[src/rtl/branch_predictor_if.sv]
// branch_predictor_if: fetch-side prediction and EX-side training signals of the branch predictor
interface branch_predictor_if #(
  parameter int INDEX_BITS = 6
);
  logic [31:0] fetch_pc;
  logic fetch_is_branch;
  logic [31:0] fetch_offset;
  logic predict_taken;
  logic [31:0] predict_target;
  logic [INDEX_BITS-1:0] fetch_index;
  logic ex_valid;
  logic [INDEX_BITS-1:0] ex_index;
  logic ex_branch_enable;
  logic ex_predicted;
  logic mispredict;
  logic ready;
  modport master (
    output fetch_pc, fetch_is_branch, fetch_offset, ex_valid, ex_index, ex_branch_enable, ex_predicted,
    input predict_taken, predict_target, fetch_index, mispredict, ready
  );
  modport slave (
    input fetch_pc, fetch_is_branch, fetch_offset, ex_valid, ex_index, ex_branch_enable, ex_predicted,
    output predict_taken, predict_target, fetch_index, mispredict, ready
  );
endinterface

[src/rtl/branch_predictor.sv]
// branch_predictor: 2-bit saturating counter predictor trained from EX outcomes; define BPRED_GSHARE_EN for gshare indexing
module branch_predictor #(
  parameter int INDEX_BITS = 6
`ifdef BPRED_GSHARE_EN
  , parameter int HIST_BITS = 6
`endif
) (
  input logic clk,
  input logic reset_n,
  branch_predictor_if.slave bp
);
  localparam int ENTRIES = 2 ** INDEX_BITS;
  typedef enum logic {INIT, RUN} state_t;
  state_t state_q, state_d;
  logic [INDEX_BITS-1:0] sweep_q, sweep_d;
  logic ready_q, ready_d, mispredict_q, mispredict_d;
  logic [1:0] tbl [ENTRIES];
  logic [INDEX_BITS-1:0] pc_index, fetch_index, waddr;
  logic [1:0] ex_ctr, wdata;
  logic init, train, we;
  assign pc_index = bp.fetch_pc[INDEX_BITS+1:2];
`ifdef BPRED_GSHARE_EN
  logic [HIST_BITS-1:0] ghr_q, ghr_d;
  assign fetch_index = pc_index ^ INDEX_BITS'(ghr_q);
`else
  assign fetch_index = pc_index;
`endif
  always_comb begin
    init = state_q == INIT;
    train = state_q == RUN && bp.ex_valid;
    ex_ctr = tbl[bp.ex_index];
    state_d = (init && &sweep_q) ? RUN : state_q;
    sweep_d = init ? sweep_q + 1'b1 : sweep_q;
    ready_d = ready_q | (init & &sweep_q);
    mispredict_d = train & (bp.ex_branch_enable != bp.ex_predicted);
    we = reset_n & (init | train);
    waddr = init ? sweep_q : bp.ex_index;
    wdata = init ? 2'b01
          : bp.ex_branch_enable ? ((ex_ctr == 2'b11) ? 2'b11 : ex_ctr + 2'b01)
          : ((ex_ctr == 2'b00) ? 2'b00 : ex_ctr - 2'b01);
`ifdef BPRED_GSHARE_EN
    ghr_d = train ? {ghr_q[HIST_BITS-2:0], bp.ex_branch_enable} : ghr_q;
`endif
  end
  always_ff @(posedge clk) begin
    if (!reset_n) begin
      state_q <= INIT;
      sweep_q <= '0;
      ready_q <= 1'b0;
      mispredict_q <= 1'b0;
`ifdef BPRED_GSHARE_EN
      ghr_q <= '0;
`endif
    end else begin
      state_q <= state_d;
      sweep_q <= sweep_d;
      ready_q <= ready_d;
      mispredict_q <= mispredict_d;
`ifdef BPRED_GSHARE_EN
      ghr_q <= ghr_d;
`endif
    end
  end
  // Counter table carries no reset so it can map onto block RAM
  always_ff @(posedge clk)
    if (we) tbl[waddr] <= wdata;
  assign bp.fetch_index = fetch_index;
  assign bp.predict_taken = ready_q & bp.fetch_is_branch & tbl[fetch_index][1];
  assign bp.predict_target = bp.fetch_pc + bp.fetch_offset;
  assign bp.mispredict = mispredict_q;
  assign bp.ready = ready_q;
endmodule

[src/flat_wrapper.sv]
// flat-port wrapper written by rule: the top's interface ports become plain ports
module branch_predictor_flat 
#(
  parameter int INDEX_BITS = 6

)
  (clk, reset_n, bp_fetch_pc, bp_fetch_is_branch, bp_fetch_offset, bp_ex_valid, bp_ex_index, bp_ex_branch_enable, bp_ex_predicted, bp_predict_taken, bp_predict_target, bp_fetch_index, bp_mispredict, bp_ready);
  branch_predictor_if #(.INDEX_BITS(INDEX_BITS)) bp_i ();
  input logic clk;
  input logic reset_n;
  input wire logic [$bits(bp_i.fetch_pc)-1:0] bp_fetch_pc;
  input wire logic [$bits(bp_i.fetch_is_branch)-1:0] bp_fetch_is_branch;
  input wire logic [$bits(bp_i.fetch_offset)-1:0] bp_fetch_offset;
  input wire logic [$bits(bp_i.ex_valid)-1:0] bp_ex_valid;
  input wire logic [$bits(bp_i.ex_index)-1:0] bp_ex_index;
  input wire logic [$bits(bp_i.ex_branch_enable)-1:0] bp_ex_branch_enable;
  input wire logic [$bits(bp_i.ex_predicted)-1:0] bp_ex_predicted;
  output wire logic [$bits(bp_i.predict_taken)-1:0] bp_predict_taken;
  output wire logic [$bits(bp_i.predict_target)-1:0] bp_predict_target;
  output wire logic [$bits(bp_i.fetch_index)-1:0] bp_fetch_index;
  output wire logic [$bits(bp_i.mispredict)-1:0] bp_mispredict;
  output wire logic [$bits(bp_i.ready)-1:0] bp_ready;
  assign bp_i.fetch_pc = bp_fetch_pc;
  assign bp_i.fetch_is_branch = bp_fetch_is_branch;
  assign bp_i.fetch_offset = bp_fetch_offset;
  assign bp_i.ex_valid = bp_ex_valid;
  assign bp_i.ex_index = bp_ex_index;
  assign bp_i.ex_branch_enable = bp_ex_branch_enable;
  assign bp_i.ex_predicted = bp_ex_predicted;
  assign bp_predict_taken = bp_i.predict_taken;
  assign bp_predict_target = bp_i.predict_target;
  assign bp_fetch_index = bp_i.fetch_index;
  assign bp_mispredict = bp_i.mispredict;
  assign bp_ready = bp_i.ready;
  branch_predictor #(.INDEX_BITS(INDEX_BITS)) u_core (.clk(clk), .reset_n(reset_n), .bp(bp_i));
endmodule
[config.mk]
export PLATFORM = asap7
export DESIGN_NAME = branch_predictor_flat
export DESIGN_NICKNAME = d
export VERILOG_FILES = /design/src/rtl/branch_predictor_if.sv /design/src/rtl/branch_predictor.sv /design/src/flat_wrapper.sv
export SDC_FILE = /design/constraint.sdc
export NUM_CORES = 1
export LEC_CHECK = 0
export ABC_AREA = 1
export BUFFER_PORTS_ARGS = -buffer_cell BUFx4_ASAP7_75t_R
export CAP_MARGIN = 30
export CORE_MARGIN = 1
export CORE_UTILIZATION = 42
export CORNER = TC
export DETAILED_ROUTE_END_ITERATION = 16
export HOLD_SLACK_MARGIN = 6.0
export RECOVER_POWER = 50
export SLEW_MARGIN = 40
export SYNTH_ARGS = -nofsm -noshare
export SYNTH_HDL_FRONTEND = slang
export SYNTH_SLANG_ARGS = --single-unit
[constraint.sdc]
# times in ps, capacitances in fF
create_clock -name clk -period 422 [get_ports clk]
set_clock_uncertainty 10 [all_clocks]
set_input_delay 63.3 -clock clk [delete_from_list [all_inputs] [get_ports clk]]
set_output_delay 63.3 -clock clk [all_outputs]
set_load 1 [all_outputs]
[asap7_excerpts/config.mk]
# Some lines of asap7/config.mk
# The design's config.mk overrides what is set with ?=.
export DONT_USE_CELLS          = *x1p*_ASAP7* *xp*_ASAP7*
export DONT_USE_CELLS          += SDF* ICG*
export IO_PLACER_H             ?= M4
export IO_PLACER_V             ?= M5
export PLACE_DENSITY ?= 0.60
export MIN_ROUTING_LAYER       ?= M2
export MIN_CLK_ROUTING_LAYER   ?= M4
export MAX_ROUTING_LAYER       ?= M7
[asap7_excerpts/tech.lef]
# Some lines of asap7/lef/asap7_tech_1x_201209.lef
LAYER M2
  TYPE ROUTING ;
  DIRECTION HORIZONTAL ;
  WIDTH 0.018 ;
  PITCH 0.045 0.036 ;
END M2
LAYER M3
  TYPE ROUTING ;
  DIRECTION VERTICAL ;
  PITCH 0.036 ;
  WIDTH 0.018 ;
END M3
LAYER M4
  TYPE ROUTING ;
  DIRECTION HORIZONTAL ;
  PITCH 0.048 ;
  WIDTH 0.024 ;
END M4
LAYER M5
  TYPE ROUTING ;
  DIRECTION VERTICAL ;
  PITCH 0.048 ;
  WIDTH 0.024 ;
END M5
LAYER M6
  TYPE ROUTING ;
  DIRECTION HORIZONTAL ;
  PITCH 0.064 ;
  WIDTH 0.032 ;
END M6
LAYER M7
  TYPE ROUTING ;
  DIRECTION VERTICAL ;
  PITCH 0.064 ;
  WIDTH 0.032 ;
  TYPE ROUTING ;
  DIRECTION VERTICAL ;
END M7
# Some lines of asap7/lef/asap7sc7p5t_28_R_1x_220121a.lef
SITE asap7sc7p5t
  CLASS CORE ;
  SIZE 0.054 BY 0.270 ;
END asap7sc7p5t
[asap7_excerpts/setRC.tcl]
# Some lines of asap7/setRC.tcl
# kohm/um and fF/um, for estimates until the routed wires are extracted.
set_layer_rc -layer M2 -resistance 4.62311E-02 -capacitance 1.84542E-01
set_layer_rc -layer M3 -resistance 3.63251E-02 -capacitance 1.53955E-01
set_layer_rc -layer M4 -resistance 2.03083E-02 -capacitance 1.89434E-01
set_layer_rc -layer M5 -resistance 1.93005E-02 -capacitance 1.71593E-01
set_layer_rc -layer M6 -resistance 1.18619E-02 -capacitance 1.76146E-01
set_layer_rc -layer M7 -resistance 1.25311E-02 -capacitance 1.47030E-01
set_wire_rc -signal -resistance 3.23151E-02 -capacitance 1.73323E-01
set_wire_rc -clock -resistance 5.13971E-02 -capacitance 1.44549E-01
[asap7_excerpts/cells.lib]
/* An excerpt, not the whole library; the values are those that the flow read. Cells: for some kinds
   of gate, the type with the most instances after synthesis of run 1. Some cells of the worst setup
   path after layout of run 1 are included. Delay tables are given for some arcs of that path. Where
   several tables fit an arc's edges, the slowest sets its delay; tables that set no delay on this
   path are left out. All files have the units and conditions of the first. Everything else is left
   out. */
/* asap7/lib/NLDM/asap7sc7p5t_AO_RVT_TT_nldm_211120.lib.gz */
library (asap7sc7p5t_AO_RVT_TT_nldm_211120) {
  delay_model : table_lookup;
  capacitive_load_unit (1,ff);
  leakage_power_unit : "1pW";
  time_unit : "1ps";
  voltage_unit : "1V";
  nom_temperature : 25;
  nom_voltage : 0.7;
  operating_conditions (PVT_0P7V_25C) {
    process : 1;
    temperature : 25;
    voltage : 0.7;
  }
  cell (AOI21x1_ASAP7_75t_R) {
    area : 0.11664;
    leakage_power () {
      value : 126.959;
    }
    pin (Y) {
      direction : output;
      function : "(!A1 * !B) + (!A2 * !B)";
    }
    pin (A1) {
      direction : input;
      capacitance : 1.11252;
    }
    pin (A2) {
      direction : input;
      capacitance : 0.963289;
    }
    pin (B) {
      direction : input;
      capacitance : 1.13437;
    }
  }
}
/* asap7/lib/NLDM/asap7sc7p5t_INVBUF_RVT_TT_nldm_220122.lib.gz */
library (asap7sc7p5t_INVBUF_RVT_TT_nldm_211120) {
  lu_table_template (delay_template_7x7_x1) {
    variable_1 : input_net_transition;
    variable_2 : total_output_net_capacitance;
  }
  cell (BUFx4_ASAP7_75t_R) {
    area : 0.10206;
    pin (Y) {
      direction : output;
      function : "A";
      timing () {
        related_pin : "A";
        timing_sense : positive_unate;
        timing_type : combinational;
        cell_fall (delay_template_7x7_x1) {
          index_1 ("5, 10, 20, 40, 80, 160, 320");
          index_2 ("2.88, 5.76, 11.52, 23.04, 46.08, 92.16, 184.32");
          values ( \
            "26.2343, 29.8807, 35.8191, 46.0612, 65.2762, 102.994, 178.149", \
            "27.8941, 31.5193, 37.4587, 47.7371, 66.9636, 104.715, 179.896", \
            "31.4725, 35.1102, 41.0524, 51.3385, 70.5737, 108.308, 183.491", \
            "38.9116, 42.5448, 48.4766, 58.6905, 77.8623, 115.406, 190.55", \
            "50.9699, 54.8296, 60.9802, 71.3553, 90.5755, 128.231, 203.381", \
            "67.451, 71.7564, 78.3801, 89.2315, 108.58, 146.122, 221.033", \
            "89.6679, 94.5543, 101.947, 113.531, 133.21, 170.792, 245.969" \
          );
        }
      }
    }
    pin (A) {
      direction : input;
      capacitance : 0.538751;
    }
  }
  cell (INVx1_ASAP7_75t_R) {
    area : 0.04374;
    leakage_power () {
      value : 51.1588;
    }
    pin (Y) {
      direction : output;
      function : "!A";
    }
    pin (A) {
      direction : input;
      capacitance : 0.619928;
    }
  }
}
/* asap7/lib/NLDM/asap7sc7p5t_OA_RVT_TT_nldm_211120.lib.gz */
library (asap7sc7p5t_OA_RVT_TT_nldm_211120) {
  lu_table_template (delay_template_7x7_x1) {
    variable_1 : input_net_transition;
    variable_2 : total_output_net_capacitance;
  }
  cell (OAI21x1_ASAP7_75t_R) {
    area : 0.11664;
    pin (Y) {
      direction : output;
      function : "(!A1 * !A2) + (!B)";
      timing () {
        related_pin : "A2";
        timing_sense : negative_unate;
        timing_type : combinational;
        cell_fall (delay_template_7x7_x1) {
          index_1 ("5, 10, 20, 40, 80, 160, 320");
          index_2 ("0.72, 1.44, 2.88, 5.76, 11.52, 23.04, 46.08");
          values ( \
            "7.93771, 10.0274, 14.1564, 22.3488, 38.6922, 71.3622, 136.674", \
            "9.15038, 11.2579, 15.4091, 23.6117, 39.9646, 72.624, 137.934", \
            "11.1191, 13.4981, 17.8524, 26.0543, 42.4635, 75.1129, 140.378", \
            "14.0621, 16.9359, 21.9755, 30.9006, 47.2554, 79.7916, 145.194", \
            "17.9028, 21.7487, 28.0838, 38.6772, 56.7831, 89.4328, 155.082", \
            "22.6691, 27.8013, 36.4449, 50.1675, 72.1214, 108.749, 174.267", \
            "28.2211, 35.3071, 47.0391, 65.5644, 94.2023, 138.655, 212.516" \
          );
        }
      }
    }
    pin (A1) {
      direction : input;
      capacitance : 1.1124;
    }
    pin (A2) {
      direction : input;
      capacitance : 0.952497;
    }
    pin (B) {
      direction : input;
      capacitance : 1.25069;
    }
  }
}
/* asap7/lib/NLDM/asap7sc7p5t_SEQ_RVT_TT_nldm_220123.lib */
library (asap7sc7p5t_SEQ_RVT_TT_nldm_220123) {
  cell (DFFHQNx1_ASAP7_75t_R) {
    area : 0.2916;
    leakage_power () {
      value : 229.737;
    }
    pin (QN) {
      direction : output;
      function : "IQN";
    }
    pin (CLK) {
      direction : input;
      capacitance : 0.474736;
    }
    pin (D) {
      direction : input;
      capacitance : 0.558822;
    }
    ff (IQN,IQNN) {
      clocked_on : "CLK";
      next_state : "!D";
    }
  }
}
/* asap7/lib/NLDM/asap7sc7p5t_SIMPLE_RVT_TT_nldm_211120.lib.gz */
library (asap7sc7p5t_SIMPLE_RVT_TT_nldm_211120) {
  lu_table_template (delay_template_7x7_x1) {
    variable_1 : input_net_transition;
    variable_2 : total_output_net_capacitance;
  }
  cell (AND2x2_ASAP7_75t_R) {
    area : 0.08748;
    leakage_power () {
      value : 149.786;
    }
    pin (Y) {
      direction : output;
      function : "(A * B)";
    }
    pin (A) {
      direction : input;
      capacitance : 0.483326;
    }
    pin (B) {
      direction : input;
      capacitance : 0.526322;
    }
  }
  cell (NOR2x1_ASAP7_75t_R) {
    area : 0.08748;
    leakage_power () {
      value : 82.0628;
    }
    pin (Y) {
      direction : output;
      function : "(!A * !B)";
    }
    pin (A) {
      direction : input;
      capacitance : 1.00136;
    }
    pin (B) {
      direction : input;
      capacitance : 1.01718;
    }
  }
  cell (XNOR2x2_ASAP7_75t_R) {
    area : 0.16038;
    pin (Y) {
      direction : output;
      function : "(A * B) + (!A * !B)";
      timing () {
        related_pin : "B";
        timing_sense : negative_unate;
        timing_type : combinational;
        when : "!A";
        cell_fall (delay_template_7x7_x1) {
          index_1 ("5, 10, 20, 40, 80, 160, 320");
          index_2 ("1.44, 2.88, 5.76, 11.52, 23.04, 46.08, 92.16");
          values ( \
            "34.1295, 37.7838, 43.7251, 54.0229, 73.1925, 110.789, 185.707", \
            "35.6131, 39.2336, 45.1802, 55.4651, 74.6497, 112.252, 187.178", \
            "38.2382, 41.883, 47.8217, 58.1077, 77.2829, 114.908, 189.825", \
            "42.1618, 45.8018, 51.7357, 62.0223, 81.1895, 118.785, 193.701", \
            "47.7911, 51.4048, 57.3205, 67.564, 86.7248, 124.338, 199.27", \
            "55.7011, 59.3283, 65.2642, 75.5284, 94.6766, 132.29, 207.137", \
            "66.5066, 70.1011, 76.0546, 86.3914, 105.582, 143.169, 218.006" \
          );
        }
      }
    }
    pin (A) {
      direction : input;
      capacitance : 0.972655;
    }
    pin (B) {
      direction : input;
      capacitance : 0.940348;
    }
  }
}
# == After elaboration in Yosys (flattened, before gate mapping) ==
# Memories as Yosys holds them, arrays and structs flattened.
# Cells that the tools add are included.
# classes
add_sub_neg,4
n_mux,7
reduce_logical,4
bitwise,8
eq_ne,2
# ops
op,count
32-bit adder,1
2-bit two-way mux,4
6-bit by 1-bit adder with 6-bit output (second input constant),1
6-bit two-way mux,1
6-bit AND reduction,1
1-bit bitwise AND,5
2-bit by 1-bit adder with 2-bit output (second input constant),1
2-bit equality test (second input constant),1
1-bit logical AND,2
2-bit zero test,1
1-bit two-way mux,2
1-bit OR,2
2-bit by 1-bit subtractor with 2-bit output (second input constant),1
1-bit inequality test,1
1-bit NOT,1
# totals
ram_bits,128
mem_count,1
word_cells,30
output_inout_bits,41
register_bits,9
inputBits,76
# mem_list
name,depth,width,rd,rd_ports_with_merged_regs,wr,line,rtl
u_core.tbl,64,2,2,0,1,branch_predictor.sv:17,logic [1:0] tbl [ENTRIES];

# == Longest topological paths before layout ==
# Gate-level depths: netlist of run 1.
# logic_depth
word_depth,5
depth_mapped,15
ltp_nobuf,12

# == Least setup slack after synthesis of run 1 ==
# OpenSTA, ideal clock, no wires.
# synth_path
kind,input-to-output
start,input port bp_fetch_pc[2]
end,output port bp_predict_target[23]
n_path_buf,1
slack_ps,52.4
required_ps,348.7
cell_stages,10
arrival_time_ps,296.3
cell_sequence,BUFx2 AND2x2 AO21x1 OAI22x1 OAI21x1 AO21x1 NAND2x1 NAND2x1 AOI21x1 XNOR2x2
# synth_via
elab_chain_len,1
# synth_rtl
element,line,rtl
start: declaration,flat_wrapper.sv:11,input wire logic [$bits(bp_i.fetch_pc)-1:0] bp_fetch_pc;
32-bit adder,branch_predictor.sv:69,assign bp.predict_target = bp.fetch_pc + bp.fetch_offset;
end: declaration,flat_wrapper.sv:19,output wire logic [$bits(bp_i.predict_target)-1:0] bp_predict_target;
# No other way between the ends.

# == Final worst setup path of run 1 ==
# Ends and elaborated chain as after synthesis.

# == Cells and area after synthesis of run 1, for the excerpt's cell types ==
# synth_cell_usage
lib_cell,count,area_um2
AOI21x1,201,23.445
NOR2x1,201,17.583
INVx1,186,8.136
AND2x2,151,13.209
DFFHQNx1,137,39.949
OAI21x1,71,8.281
XNOR2x2,9,1.443
BUFx4,1,0.102
types not in the excerpt (26),432,47.458
total,1389,159.607

# == Cell delays on the worst setup path of the routed design of run 1 ==
# Loads are pin plus wire capacitance. Wire resistance can move a delay away from a plain table lookup.
# layout_launch
kind,input-to-output
input_arrival_ps,63.3
# layout_path_arcs
lib_cell,arc,edges,input_wire_delay_ps,input_transition_ps,fanout,load_cap_fF,arc_delay_ps
BUFx4,A -> Y,fall -> fall,0.1,0.2,6,5.56,27.7
AND2x2,B -> Y,fall -> fall,0.9,18.3,2,1.29,23.4
AO21x1,B -> Y,fall -> fall,0.1,9.5,1,1.24,24.1
OAI22x1,A2 -> Y,fall -> rise,0.1,13.4,2,2.12,18.4
OAI21x1,A2 -> Y,rise -> fall,0.3,31.0,4,3.71,22.4
AO21x2,A2 -> Y,fall -> fall,0.8,31.1,3,4.93,38.3
NAND2x1,B -> Y,fall -> rise,1.4,24.9,2,2.23,21.5
NAND2x1,B -> Y,rise -> fall,0.3,26.6,2,2.18,16.9
AOI21x1,A2 -> Y,fall -> rise,0.1,20.9,1,1.08,15.8
XNOR2x2,B -> Y,rise -> fall,0.1,19.4,1,0.55,35.8
BUFx4,A -> Y,fall -> fall,0.0,8.9,1,1.52,25.8
# layout_capture
arrival_time_ps,337.6
required_ps,348.7
slack_ps,11.1

==> results of run 1 <==
[worst reg2reg max path: stages (launching register included)]
cell and delay, ps:
DFFHQNx1 50, INVx1 19, NAND2x1 20, AOI21x1 14, NAND2x1 21, AOI21x1 17
OAI21x1 20, AOI21x1 18, NOR2x2 18, OAI21x1 13, AOI21x1 22, BUFx2 88
AOI21x1 31
[sequential cells by signal, summed over array words and instances, names as in the netlist]
register / flops
u_core.tbl: 128
u_core.state_q: 1
u_core.sweep_q: 6
u_core.bp.mispredict: 1
u_core.bp.ready: 1
[synth_stat cells, drive strengths merged]
cell / count
BUF: 59
DFFHQN: 137
NOR2: 202
AOI211: 14
XNOR2: 9
AOI221: 3
XOR2: 52
OAI22: 1
AO32: 8
AOI21: 201
INV: 191
NAND3: 3
AO221: 2
NAND2: 110
AND4: 1
MAJ: 1
OA21: 38
AND3: 27
OAI21: 71
AND2: 151
AO21: 105
OR2: 2
FA: 1
[layer usage]
layer	up-vias	wire length (um)	GRT usage, %
M4	117	294	2.36
M2	6212	1570	24.2
M3	541	1740	19.3
M7	-	0	0
M1	4667	-	-
M5	0	114	1.86
M6	0	0	0
[cell type report]
cell class                      instances  area, um2  area share (%)
Timing Repair Buffer                  152       15.8            8.94
Tap cell                              142       4.14            2.33
Clock buffer                           25       5.07            2.86
Clock inverter                          7      0.569           0.321
Multi-Input combinational cell       1002        103            58.2
Sequential cell                       137       39.9            22.5
Inverter                              191       8.60            4.85
[metrics by stage]
| step | hold WS [ps] | cell area (um2) | utilization (%) |
|---|---|---|---|
| floorplan | 54.1 | 160 | - |
| global placement | 56.9 | 172 | 46.1 |
| detailed placement | 57.5 | 172 | 46.1 |
| CTS | 17.4 | 178 | 47.6 |
| global route | 15.9 | 177 | 47.6 |
| finish | 19.3 | 177 | 47.6 |
[logic make-up after synthesis]
| logic type | Yosys count | synth area share [%] |
|---|---|---|
| and+or+nand+nor | 496 | 27.4 |
| AOI/OAI and AO/OA | 443 | 30.8 |
| buffers and inverters | 250 | 10.3 |
| DFF | 137 | 25.0 |
| xor gates and xnor gates | 61 | 6.13 |
| adders and majority gates | 2 | 0.210 |
[power breakdown]
| group | switching (W) | internal [W] |
|---|---|---|
| clock | 0.000166 | 0.000255 |
| combinational | 0.000152 | 0.000157 |
| sequential | 0.00000672 | 0.000407 |
| total | 0.000324 | 0.000819 |
[path summary, 6_finish.rpt]
kind,from,endpoint,slack (ps),cells past startpoint
worst max-delay path,bp_fetch_pc[2],bp_predict_target[23],11,11
worst min-delay path,reset_n,u_core.sweep_q[5],19,3
worst max register to register,u_core.tbl[38][1],u_core.tbl[28][0],47,12
worst min register to register,u_core.tbl[17][0],u_core.tbl[17][0],57,3
[timing repair]
| item | in CTS | in global routing |
|---|---|---|
| hold buffers | 3 | 0 |
| endpoints found under the hold margin | 7 | 0 |
| endpoints found under the setup margin | 0 | 6 |
| gates resized for setup | 0 | 3 |
==> results by group, run 1 <==
Clocking
  – Clock latency on the worst-skew pair: 86 ps
  – Root buf cell: BUFx4
  – Htree depth: 4
  – Clock transition at path regs: 17 ps
  – Clk buf depth: 2
  – Postcts setup bufs: 0
  – TritonCTS clock tree: built
  – CTS sink count: 137
  – CTS buffer count: 17

Placement
  – Placed Cells incl. Taps: 1,621
  – GP Congestion: 0.589
  – Placement Setup Slack: 5.47 ps
  – Input/output buffers: 116
  – Post-DP HPWL: 2.83 mm

GRT
  – Overflow after GRT: 0
  – Via count of the first global-routing pass: 10.6k
  – Global-route wire length before repair: 5.66 mm
  – Largest net degree at the start of global routing: 37
  – GR Util All Layers: 9.81%

Timing
  – Total negative setup slack: 0 ps
  – Setup-failing EPs final: 0
  – RSZ-0062 raised after global routing: false
  – Final Slew Violations: 0
  – Slew margin rel.: 48.6%
  – Slew @ Worst Pin: 165 ps
  – Fin. Hold Viols: 0
  – Highest clock rate: 2430 MHz
  – Min cycle time layout: 411 ps
  – Final worst path period share: 97.4%
  – Setup ws final: 11.1 ps

Die
  – Initial Utilization: 42.8%
  – Rows: 71
  – Chip height: 21.5 um
  – Core box area: 373 um2
  – Die W: 21.5 um
  – Top-Level Pins: 117
  – Die area: 462 um2

Critical path
  – Worst path max stage delay: 38 ps
  – Buf/Inv on CP: 2
  – Crit Path Max Fanout: 6
  – Worst endpoint required time: 349 ps
  – CP Cell Sequence: BUFx4, AND2x2, AO21x1, OAI22x1, OAI21x1, AO21x2, NAND2x1, NAND2x1, AOI21x1, XNOR2x2, BUFx4
  – Worst EP arrival: 338 ps
  – Slowest stage cell, crit path: AO21x2
  – Setup CP Type: input pin to output port
  – Top Family by Delay on Critical Path: compound AO/OA/AOI/OAI gates
  – Crit path launch type: input pin
  – CP endpoint kind: output port

Pwr
  – Pleak: 157 nW
  – PD cells: 6450 nW/um2
  – Total power: 0.00114 W
  – Worst IR drop on VDD: 2750 uV

Cells and area
  – P&R area growth vs syn: 11.1%
  – Final net count: 1,578
  – Layout Cells excl Fill: 1,656
  – Share of post-route cells with drive strength above 1: 29.5%
  – Fill count: 2,014
  – Commonest non-fill, non-tap cells in the layout: NOR2x1 (201), AOI21x1 (201), INVx1 (186)
  – ANT cells: 0

Drt
  – Routed WL per cell: 2.24 um
  – Routed WL: 3.72 mm
  – Routed vias: 11.5k
  – Routed Antenna Nets: 0
  – # DRC: 0
  – Initial DRC Count: 132
  – First drt pass iteration count: 4
  – Vias per cell: 6.97

Status
  – Run status: completed

Synth
  – Sequential fraction of the synthesis area: 25.0%
  – Mapped Cells: 1,389
  – Synth top area share: 25.0%
  – Area leader, netlist: DFFHQNx1
  – Distinct cells, synth: 34
  – Top cells by area, synth: DFFHQNx1 (25%), AOI21x1 (15%), NOR2x1 (11%)
  – FF+latch count, synth: 137
  – Netlist Area Pre-Place: 160 um2
  – Syn Area/Cell: 0.115 um2
  – Ys Warns: 1
  – Mapped Nets: 1,466

Job
  – Max-Cap Viols: 0

Worst hold path
  – Type of the tightest min-delay check: input pin to flip-flop
Note: power is estimated with default switching activity, not from simulation.
==> run 2: changes to the inputs <==
==> constraint.sdc (replaced) <==
# times in ps, capacitances in fF
create_clock -name clk -period 450 [get_ports clk]
set_clock_uncertainty 10 [all_clocks]
set_input_delay 67.5 -clock clk [delete_from_list [all_inputs] [get_ports clk]]
set_output_delay 67.5 -clock clk [all_outputs]
set_load 1 [all_outputs]
==> run 2 against run 1 <==
  * Sequential share of layout area grew 0.084 points
  * Combinational power shrank 6.8%
  * Non-clock buffer count shrank 9
  * Count of clock-buffer cells in the layout shrank 1
  * Flip-flop and latch count is the same
  * Total power shrank 3.5%
  * Global-route usage is essentially flat
==> results by group, run 2 (synthesis results as in run 1) <==
Placement
  – GP Congestion: 0.571 (-3.0%)
  – Placed Cells incl. Taps: 1,613 (-0.49%)
  – Post-DP Area: 171 um2 (-0.61%)
  – Post-DP HPWL: 2.80 mm (-1.2%)
  – Input/output buffers: 116 (unchanged)
  – Placement Setup Slack: 19.1 ps (+13.7 ps)

Cells and area
  – Top Registers: u_core.tbl x128, u_core.sweep_q x6
  – P&R area growth vs syn: 10.7%
  – Share of post-route cells with drive strength above 1: 29.0% (-0.55 points)
  – Largest Register: u_core.tbl
  – Max reg flops: 128 (unchanged)
  – Final net count: 1,569 (-0.57%)
  – Final instance area: 177 um2 (-0.37%)
  – Commonest non-fill, non-tap cells in the layout: NOR2x1 (201), AOI21x1 (201), INVx1 (186)
  – Fill count: 2,045 (+1.5%)
  – ANT cells: 0 (unchanged)
  – Layout Cells excl Fill: 1,647 (-0.54%)

Clocking
  – CTS buffer count: 17 (unchanged)
  – Resized Gates After CTS: 0 (unchanged)
  – CTS sink count: 137 (unchanged)
  – Htree depth: 4 (unchanged)
  – Clk buf depth: 2 (unchanged)
  – Postcts setup bufs: 0 (unchanged)
  – Clock latency on the worst-skew pair: 86 ps (about the same)
  – Root buf cell: BUFx4
  – Clock transition at path regs: 16 ps (about the same)
  – TritonCTS clock tree: built

Critical path
  – Worst endpoint required time: 509 ps (+161 ps)
  – Reg-to-reg critical path endpoint: u_core.tbl[31][0]
  – Setup slack, reg-to-reg: 98 ps (+51 ps)
  – Crit Path Max Fanout: 53 (+47)
  – Slowest stage cell, crit path: INVx3
  – Crit path launch type: input pin
  – CP Cell Sequence: BUFx4, INVx3, NOR2x1, OAI21x1, AOI21x1, OAI21x1, AOI21x1, OAI21x1, NAND2x2, INVx3, AOI21x1, NAND2x2, BUFx2, AOI21x1
  – CP endpoint kind: flip-flop
  – Setup CP Type: input pin to flip-flop
  – Most frequent CP cell: AOI21x1
  – Worst R2R Start: u_core.tbl[18][1]
  – Worst EP arrival: 489 ps (+151 ps)
  – Worst path max stage delay: 86 ps (+48 ps)
  – Reg2reg path depth: 12 (unchanged)

Die
  – Die area: 462 um2 (unchanged)
  – Rows: 71 (unchanged)
  – Die W: 21.5 um (unchanged)
  – Top-Level Pins: 117 (unchanged)
  – Chip height: 21.5 um (unchanged)
  – Initial Utilization: 42.8% (unchanged)
  – Core box area: 373 um2 (unchanged)

Drt
  – Initial DRC Count: 160 (+21%)
  – Routed vias: 11.7k (+1.5%)
  – First drt pass iteration count: 3 (-1)
  – Routed WL per cell: 2.26 um (+0.60%)
  – Routed Antenna Nets: 0 (unchanged)
  – Routed WL: 3.72 mm (about the same)
  – # DRC: 0 (unchanged)
  – Vias per cell: 7.11 (+2.1%)

Worst hold path
  – Hold Path Sink: u_core.bp.mispredict
  – Type of the tightest min-delay check: input pin to flip-flop
  – Worst Hold Launch: bp_ex_valid
  – Min-Delay Path Depth: 3 (unchanged)

GRT
  – Largest net degree at the start of global routing: 54 (+46%)
  – Global-route wire length before repair: 5.69 mm (+0.44%)
  – Via count of the first global-routing pass: 10.8k (+1.2%)
  – GR Util All Layers: 9.78% (-0.036 points)
  – Overflow after GRT: 0 (unchanged)

Timing
  – Final Slew Violations: 0 (unchanged)
  – Setup-failing EPs final: 0 (unchanged)
  – Min cycle time layout: 429 ps
  – Final worst path period share: 95.4%
  – Setup ws final: 20.7 ps (+9.60 ps)
  – Hold_ws: 16.1 ps (-3.21 ps)
  – Slew margin rel.: 34.6% (-14 points)
  – Fin. Hold Viols: 0 (unchanged)
  – Slew @ Worst Pin: 209 ps (+44.8 ps)
  – Highest clock rate: 2330 MHz
  – RSZ-0062 raised after global routing: false
  – Total negative setup slack: 0 ps (unchanged)

Pwr
  – Pleak: 155 nW (-1.0%)
  – Worst IR drop on VDD: 2320 uV (-16%)
  – PD cells: 6250 nW/um2 (-3.1%)

Job
  – Max-Cap Viols: 0 (unchanged)

Status
  – Run status: completed
run 2: cell count changes in the layout (fill, tap and decap cells not counted), sizes merged:
| cell | before | now |
|---|---|---|
| CKINVDC | 0 | 1 |
| BUF | 177 | 167 |
run 2: metrics by stage:
step	power, W	utilization (%)
2_1_floorplan	0.000614	-
3_3_place_gp	0.000688	45.8
3_5_place_dp	0.000689	45.8
4_1_cts	0.00111	47.5
5_1_grt	0.00113	47.4
6_report	0.00110	47.4
run 2: how the worst max path moves through the flow:
stage	depth (start not counted)	slack, ps	startpoint	to
global placement	11	21	bp_fetch_pc[2]	bp_predict_target[23]
CTS	11	19	bp_fetch_pc[2]	bp_predict_target[23]
detailed placement	11	19	bp_fetch_pc[2]	bp_predict_target[23]
floorplan	10	72	bp_fetch_pc[2]	bp_predict_target[23]
global route	11	10	bp_fetch_pc[2]	bp_predict_target[23]
finish	14	21	bp_ex_index[0]	u_core.tbl[35][1]
run 2: power breakdown:
| part | leakage, nW | total [W] | switching, W | internal [W] |
|---|---|---|---|---|
| clock | 9.15 | 0.000428 | 0.000165 | 0.000263 |
| sequential | 30.1 | 0.000388 | 0.00000635 | 0.000381 |
| combinational | 116 | 0.000288 | 0.000142 | 0.000145 |
| total | 155 | 0.00110 | 0.000314 | 0.000790 |
run 2: worst max-delay path, delay by kind of cell:
family	cells	cell delay, ps
AND/OR/NAND/NOR	3	70
AO/OA/AOI/OAI	7	120
buffers and inverters	4	200
run 2: final cells by class:
type	count	area (um2)	share of cell area [%]
Inverter	191	8.53	4.83
Clock buffer	24	5.41	3.06
Multi-Input combinational cell	1002	103	58.4
Clock inverter	8	0.962	0.545
Sequential cell	137	39.9	22.6
Tap cell	142	4.14	2.34
Timing Repair Buffer	143	14.6	8.24
run 2: timing repair:
item                                    in CTS  in global routing
endpoints found under the setup margin       0                  0
hold buffers                                 2                  0
hold endpoints to repair                     7                  0
run 2: per-layer routing:
| metal | vias to the layer above | part of all wire (%) | wire (um) | GRT usage [%] |
|---|---|---|---|---|
| M1 | 4649 | - | - | - |
| M2 | 6387 | 43 | 1610 | 24.9 |
| M3 | 559 | 47 | 1730 | 19.0 |
| M4 | 117 | 7.3 | 271 | 1.99 |
| M5 | 0 | 2.7 | 102 | 1.66 |
| M6 | 0 | 0 | 0 | 0 |
| M7 | - | 0 | 0 | 0 |
==> run 3: changes to the inputs <==
--- a/config.mk
+++ b/config.mk
@@ -6,14 +6,15 @@
 export NUM_CORES = 1
 export LEC_CHECK = 0
 export ABC_AREA = 1
-export BUFFER_PORTS_ARGS = -buffer_cell BUFx4_ASAP7_75t_R
 export CAP_MARGIN = 30
 export CORE_MARGIN = 1
 export CORE_UTILIZATION = 42
 export CORNER = TC
 export DETAILED_ROUTE_END_ITERATION = 16
+export DONT_BUFFER_PORTS = 1
 export HOLD_SLACK_MARGIN = 6.0
 export RECOVER_POWER = 50
+export SKIP_LAST_GASP = 1
 export SLEW_MARGIN = 40
 export SYNTH_ARGS = -nofsm -noshare
 export SYNTH_HDL_FRONTEND = slang
==> constraint.sdc (replaced) <==
# times in ps, capacitances in fF
create_clock -name clk -period 450 [get_ports clk]
set_clock_uncertainty 10 [all_clocks]
set_input_delay 90 -clock clk [delete_from_list [all_inputs] [get_ports clk]]
set_output_delay 90 -clock clk [all_outputs]
set_load 1 [all_outputs]
==> run 3 against run 2 <==
  * Worst setup slack worse by 1.1 ps
  * Wire length is 4.0% lower
  * Maximum frequency down 0.25%
  * Die area stayed put
  * Combinational power fell by 26%
  * Flip-flop and latch count is the same
  * Cell area shrank 7.8%
  * Clock power hardly changed
  * Sequential share of layout area grew 1.9 points
  * Sequential power about the same
  * Register-to-register slack worse by 2 ps
  * Critical path type unchanged
  * Critical endpoint is now u_core.tbl[3][1]
  * Largest cell class unchanged
==> results by group, run 3 (synthesis results as in run 1) <==
Status
  – Run status: completed

Timing
  – Setup-failing EPs final: 0 (unchanged)
  – RSZ-0062 raised after global routing: false
  – Fin. Hold Viols: 0 (unchanged)
  – Final Slew Violations: 0 (unchanged)
  – Total negative setup slack: 0 ps (unchanged)
  – Min cycle time layout: 430 ps (+1.07 ps)
  – Slew margin rel.: 35.5% (+0.90 points)
  – Final worst path period share: 95.6% (+0.24 points)
  – Slew @ Worst Pin: 206 ps (-2.89 ps)
  – Setup ws final: 19.6 ps (-1.07 ps)
  – Hold_ws: 11.4 ps (-4.74 ps)
  – Highest clock rate: 2320 MHz (-0.25%)

Pwr
  – PD cells: 6300 nW/um2 (+0.83%)
  – Worst IR drop on VDD: 2370 uV (+2.1%)
  – Pleak: 139 nW (-11%)

GRT
  – Overflow after GRT: 0 (unchanged)
  – Global-route wire length before repair: 5.45 mm (-4.2%)
  – Largest net degree at the start of global routing: 70 (+30%)
  – GR Util All Layers: 9.45% (-0.33 points)
  – Via count of the first global-routing pass: 10.0k (-6.8%)

Worst hold path
  – Worst Hold Launch: bp_ex_valid
  – Min-Delay Path Depth: 2 (-1)
  – Hold Path Sink: u_core.bp.mispredict
  – Type of the tightest min-delay check: input pin to flip-flop

Clocking
  – Resized Gates After CTS: 0 (unchanged)
  – CTS sink count: 137 (unchanged)
  – Htree depth: 4 (unchanged)
  – Clock transition at path regs: 17 ps (about the same)
  – Cts hold-fix bufs: 4 (+2)
  – Postcts setup bufs: 0 (unchanged)
  – TritonCTS clock tree: built
  – Clk buf depth: 2 (unchanged)
  – Root buf cell: BUFx4
  – CTS buffer count: 17 (unchanged)
  – Clock latency on the worst-skew pair: 88 ps (+2 ps)

Critical path
  – Setup CP Type: input pin to flip-flop
  – Reg-to-reg critical path endpoint: u_core.tbl[3][1]
  – CP endpoint kind: flip-flop
  – Worst R2R Start: u_core.state_q
  – Worst path max stage delay: 89 ps (+3 ps)
  – Crit Path Max Fanout: 69 (+30%)
  – CP Cell Sequence: INVx3, OAI21x1, OAI21x1, NOR2x1, OAI21x1, AOI21x1, OAI21x1, NAND2x1, INVx3, AOI21x1, NAND2x2, BUFx3, AOI21x1
  – Setup slack, reg-to-reg: 96 ps (-2 ps)
  – Buf/Inv on CP: 3 (-1)
  – Crit path launch type: input pin
  – Worst endpoint required time: 510 ps (about the same)
  – Top Family by Delay on Critical Path: buffers and inverters
  – Most frequent CP cell: OAI21x1
  – Worst EP arrival: 491 ps (+2 ps)
  – Slowest stage cell, crit path: INVx3
  – Reg2reg path depth: 8 (-4)

Cells and area
  – Commonest non-fill, non-tap cells in the layout: NOR2x1 (201), AOI21x1 (201), INVx1 (186)
  – Layout Cells excl Fill: 1,515 (-8.0%)
  – Share of post-route cells with drive strength above 1: 22.1% (-6.9 points)
  – Final net count: 1,438 (-8.3%)
  – ANT cells: 0 (unchanged)
  – Final instance area: 163 um2 (-7.8%)
  – Fill count: 1,950 (-4.6%)
  – Max reg flops: 128 (unchanged)
  – P&R area growth vs syn: 2.03%
  – Largest Register: u_core.tbl
  – Top Registers: u_core.tbl x128, u_core.sweep_q x6

Drt
  – Routed Antenna Nets: 0 (unchanged)
  – Routed vias: 11.0k (-5.7%)
  – Routed WL: 3.57 mm (-4.0%)
  – First drt pass iteration count: 4 (+1)
  – Vias per cell: 7.29 (+2.5%)
  – Initial DRC Count: 189 (+18%)
  – Routed WL per cell: 2.36 um (+4.3%)
  – # DRC: 0 (unchanged)

Placement
  – Post-DP Area: 157 um2 (-8.1%)
  – Input/output buffers: 0 (-100%)
  – GP Congestion: 0.576 (+0.74%)
  – Placement Setup Slack: 24.3 ps (+5.12 ps)
  – Placed Cells incl. Taps: 1,480 (-8.2%)
  – Post-DP HPWL: 2.57 mm (-8.3%)

Die
  – Die W: 21.5 um (unchanged)
  – Top-Level Pins: 117 (unchanged)
  – Rows: 71 (unchanged)
  – Initial Utilization: 42.8% (unchanged)
  – Core box area: 373 um2 (unchanged)
  – Die area: 462 um2 (unchanged)
  – Chip height: 21.5 um (unchanged)

Job
  – Max-Cap Viols: 0 (unchanged)
[run 3: changes by cell type in the layout (fill, tap and decap cells not counted), sizes merged]
cell / before / now
INV: 198 / 200
BUF: 167 / 34
CKINVDC: 1 / 0
[run 3: area by class of cell]
| class | count | area [um2] | area share, % |
|---|---|---|---|
| Multi-Input combinational cell | 1002 | 103 | 63.3 |
| Sequential cell | 137 | 39.9 | 24.5 |
| Inverter | 191 | 8.53 | 5.24 |
| Clock buffer | 22 | 5.23 | 3.21 |
| Tap cell | 142 | 4.14 | 2.54 |
| Timing Repair Buffer | 12 | 1.06 | 0.654 |
| Clock inverter | 9 | 0.846 | 0.519 |
[run 3: how the worst max path moves through the flow]
stage | start | endpoint | slack, ps | cells past startpoint
2_1_floorplan | bp_fetch_pc[2] | bp_predict_target[23] | 27 | 10
3_3_place_gp | bp_fetch_pc[2] | bp_predict_target[23] | 28 | 9
3_5_place_dp | bp_ex_index[0] | u_core.tbl[52][1] | 24 | 13
4_1_cts | bp_fetch_pc[3] | bp_predict_target[23] | 27 | 10
5_1_grt | bp_fetch_pc[3] | bp_predict_target[23] | 12 | 10
6_report | bp_ex_index[0] | u_core.tbl[3][1] | 20 | 13
[run 3: per-stage QoR]
stage	utilization, %	total power [W]
finish	43.7	0.00103
global route	43.7	0.00105
CTS	43.8	0.00103
detailed placement	42.1	0.000613
global placement	42.1	0.000612
floorplan	-	0.000614
[run 3: routing by layer]
| layer | up-vias | share of wire [%] | track usage, % | wire length (um) |
|---|---|---|---|---|
| M1 | 4386 | - | - | - |
| M2 | 5998 | 42 | 23.0 | 1490 |
| M3 | 536 | 46 | 18.5 | 1650 |
| M4 | 126 | 8.5 | 2.57 | 304 |
| M5 | 0 | 3.6 | 1.96 | 128 |
| M6 | 0 | 0 | 0 | 0 |
| M7 | - | 0 | 0 | 0 |
[run 3: where the power goes]
| group | switching [W] | leakage [nW] | internal (W) | total, W |
|---|---|---|---|---|
| clock network | 0.000167 | 9.06 | 0.000259 | 0.000425 |
| logic | 0.000113 | 99.7 | 0.0000997 | 0.000212 |
| registers | 0.00000665 | 30.1 | 0.000381 | 0.000388 |
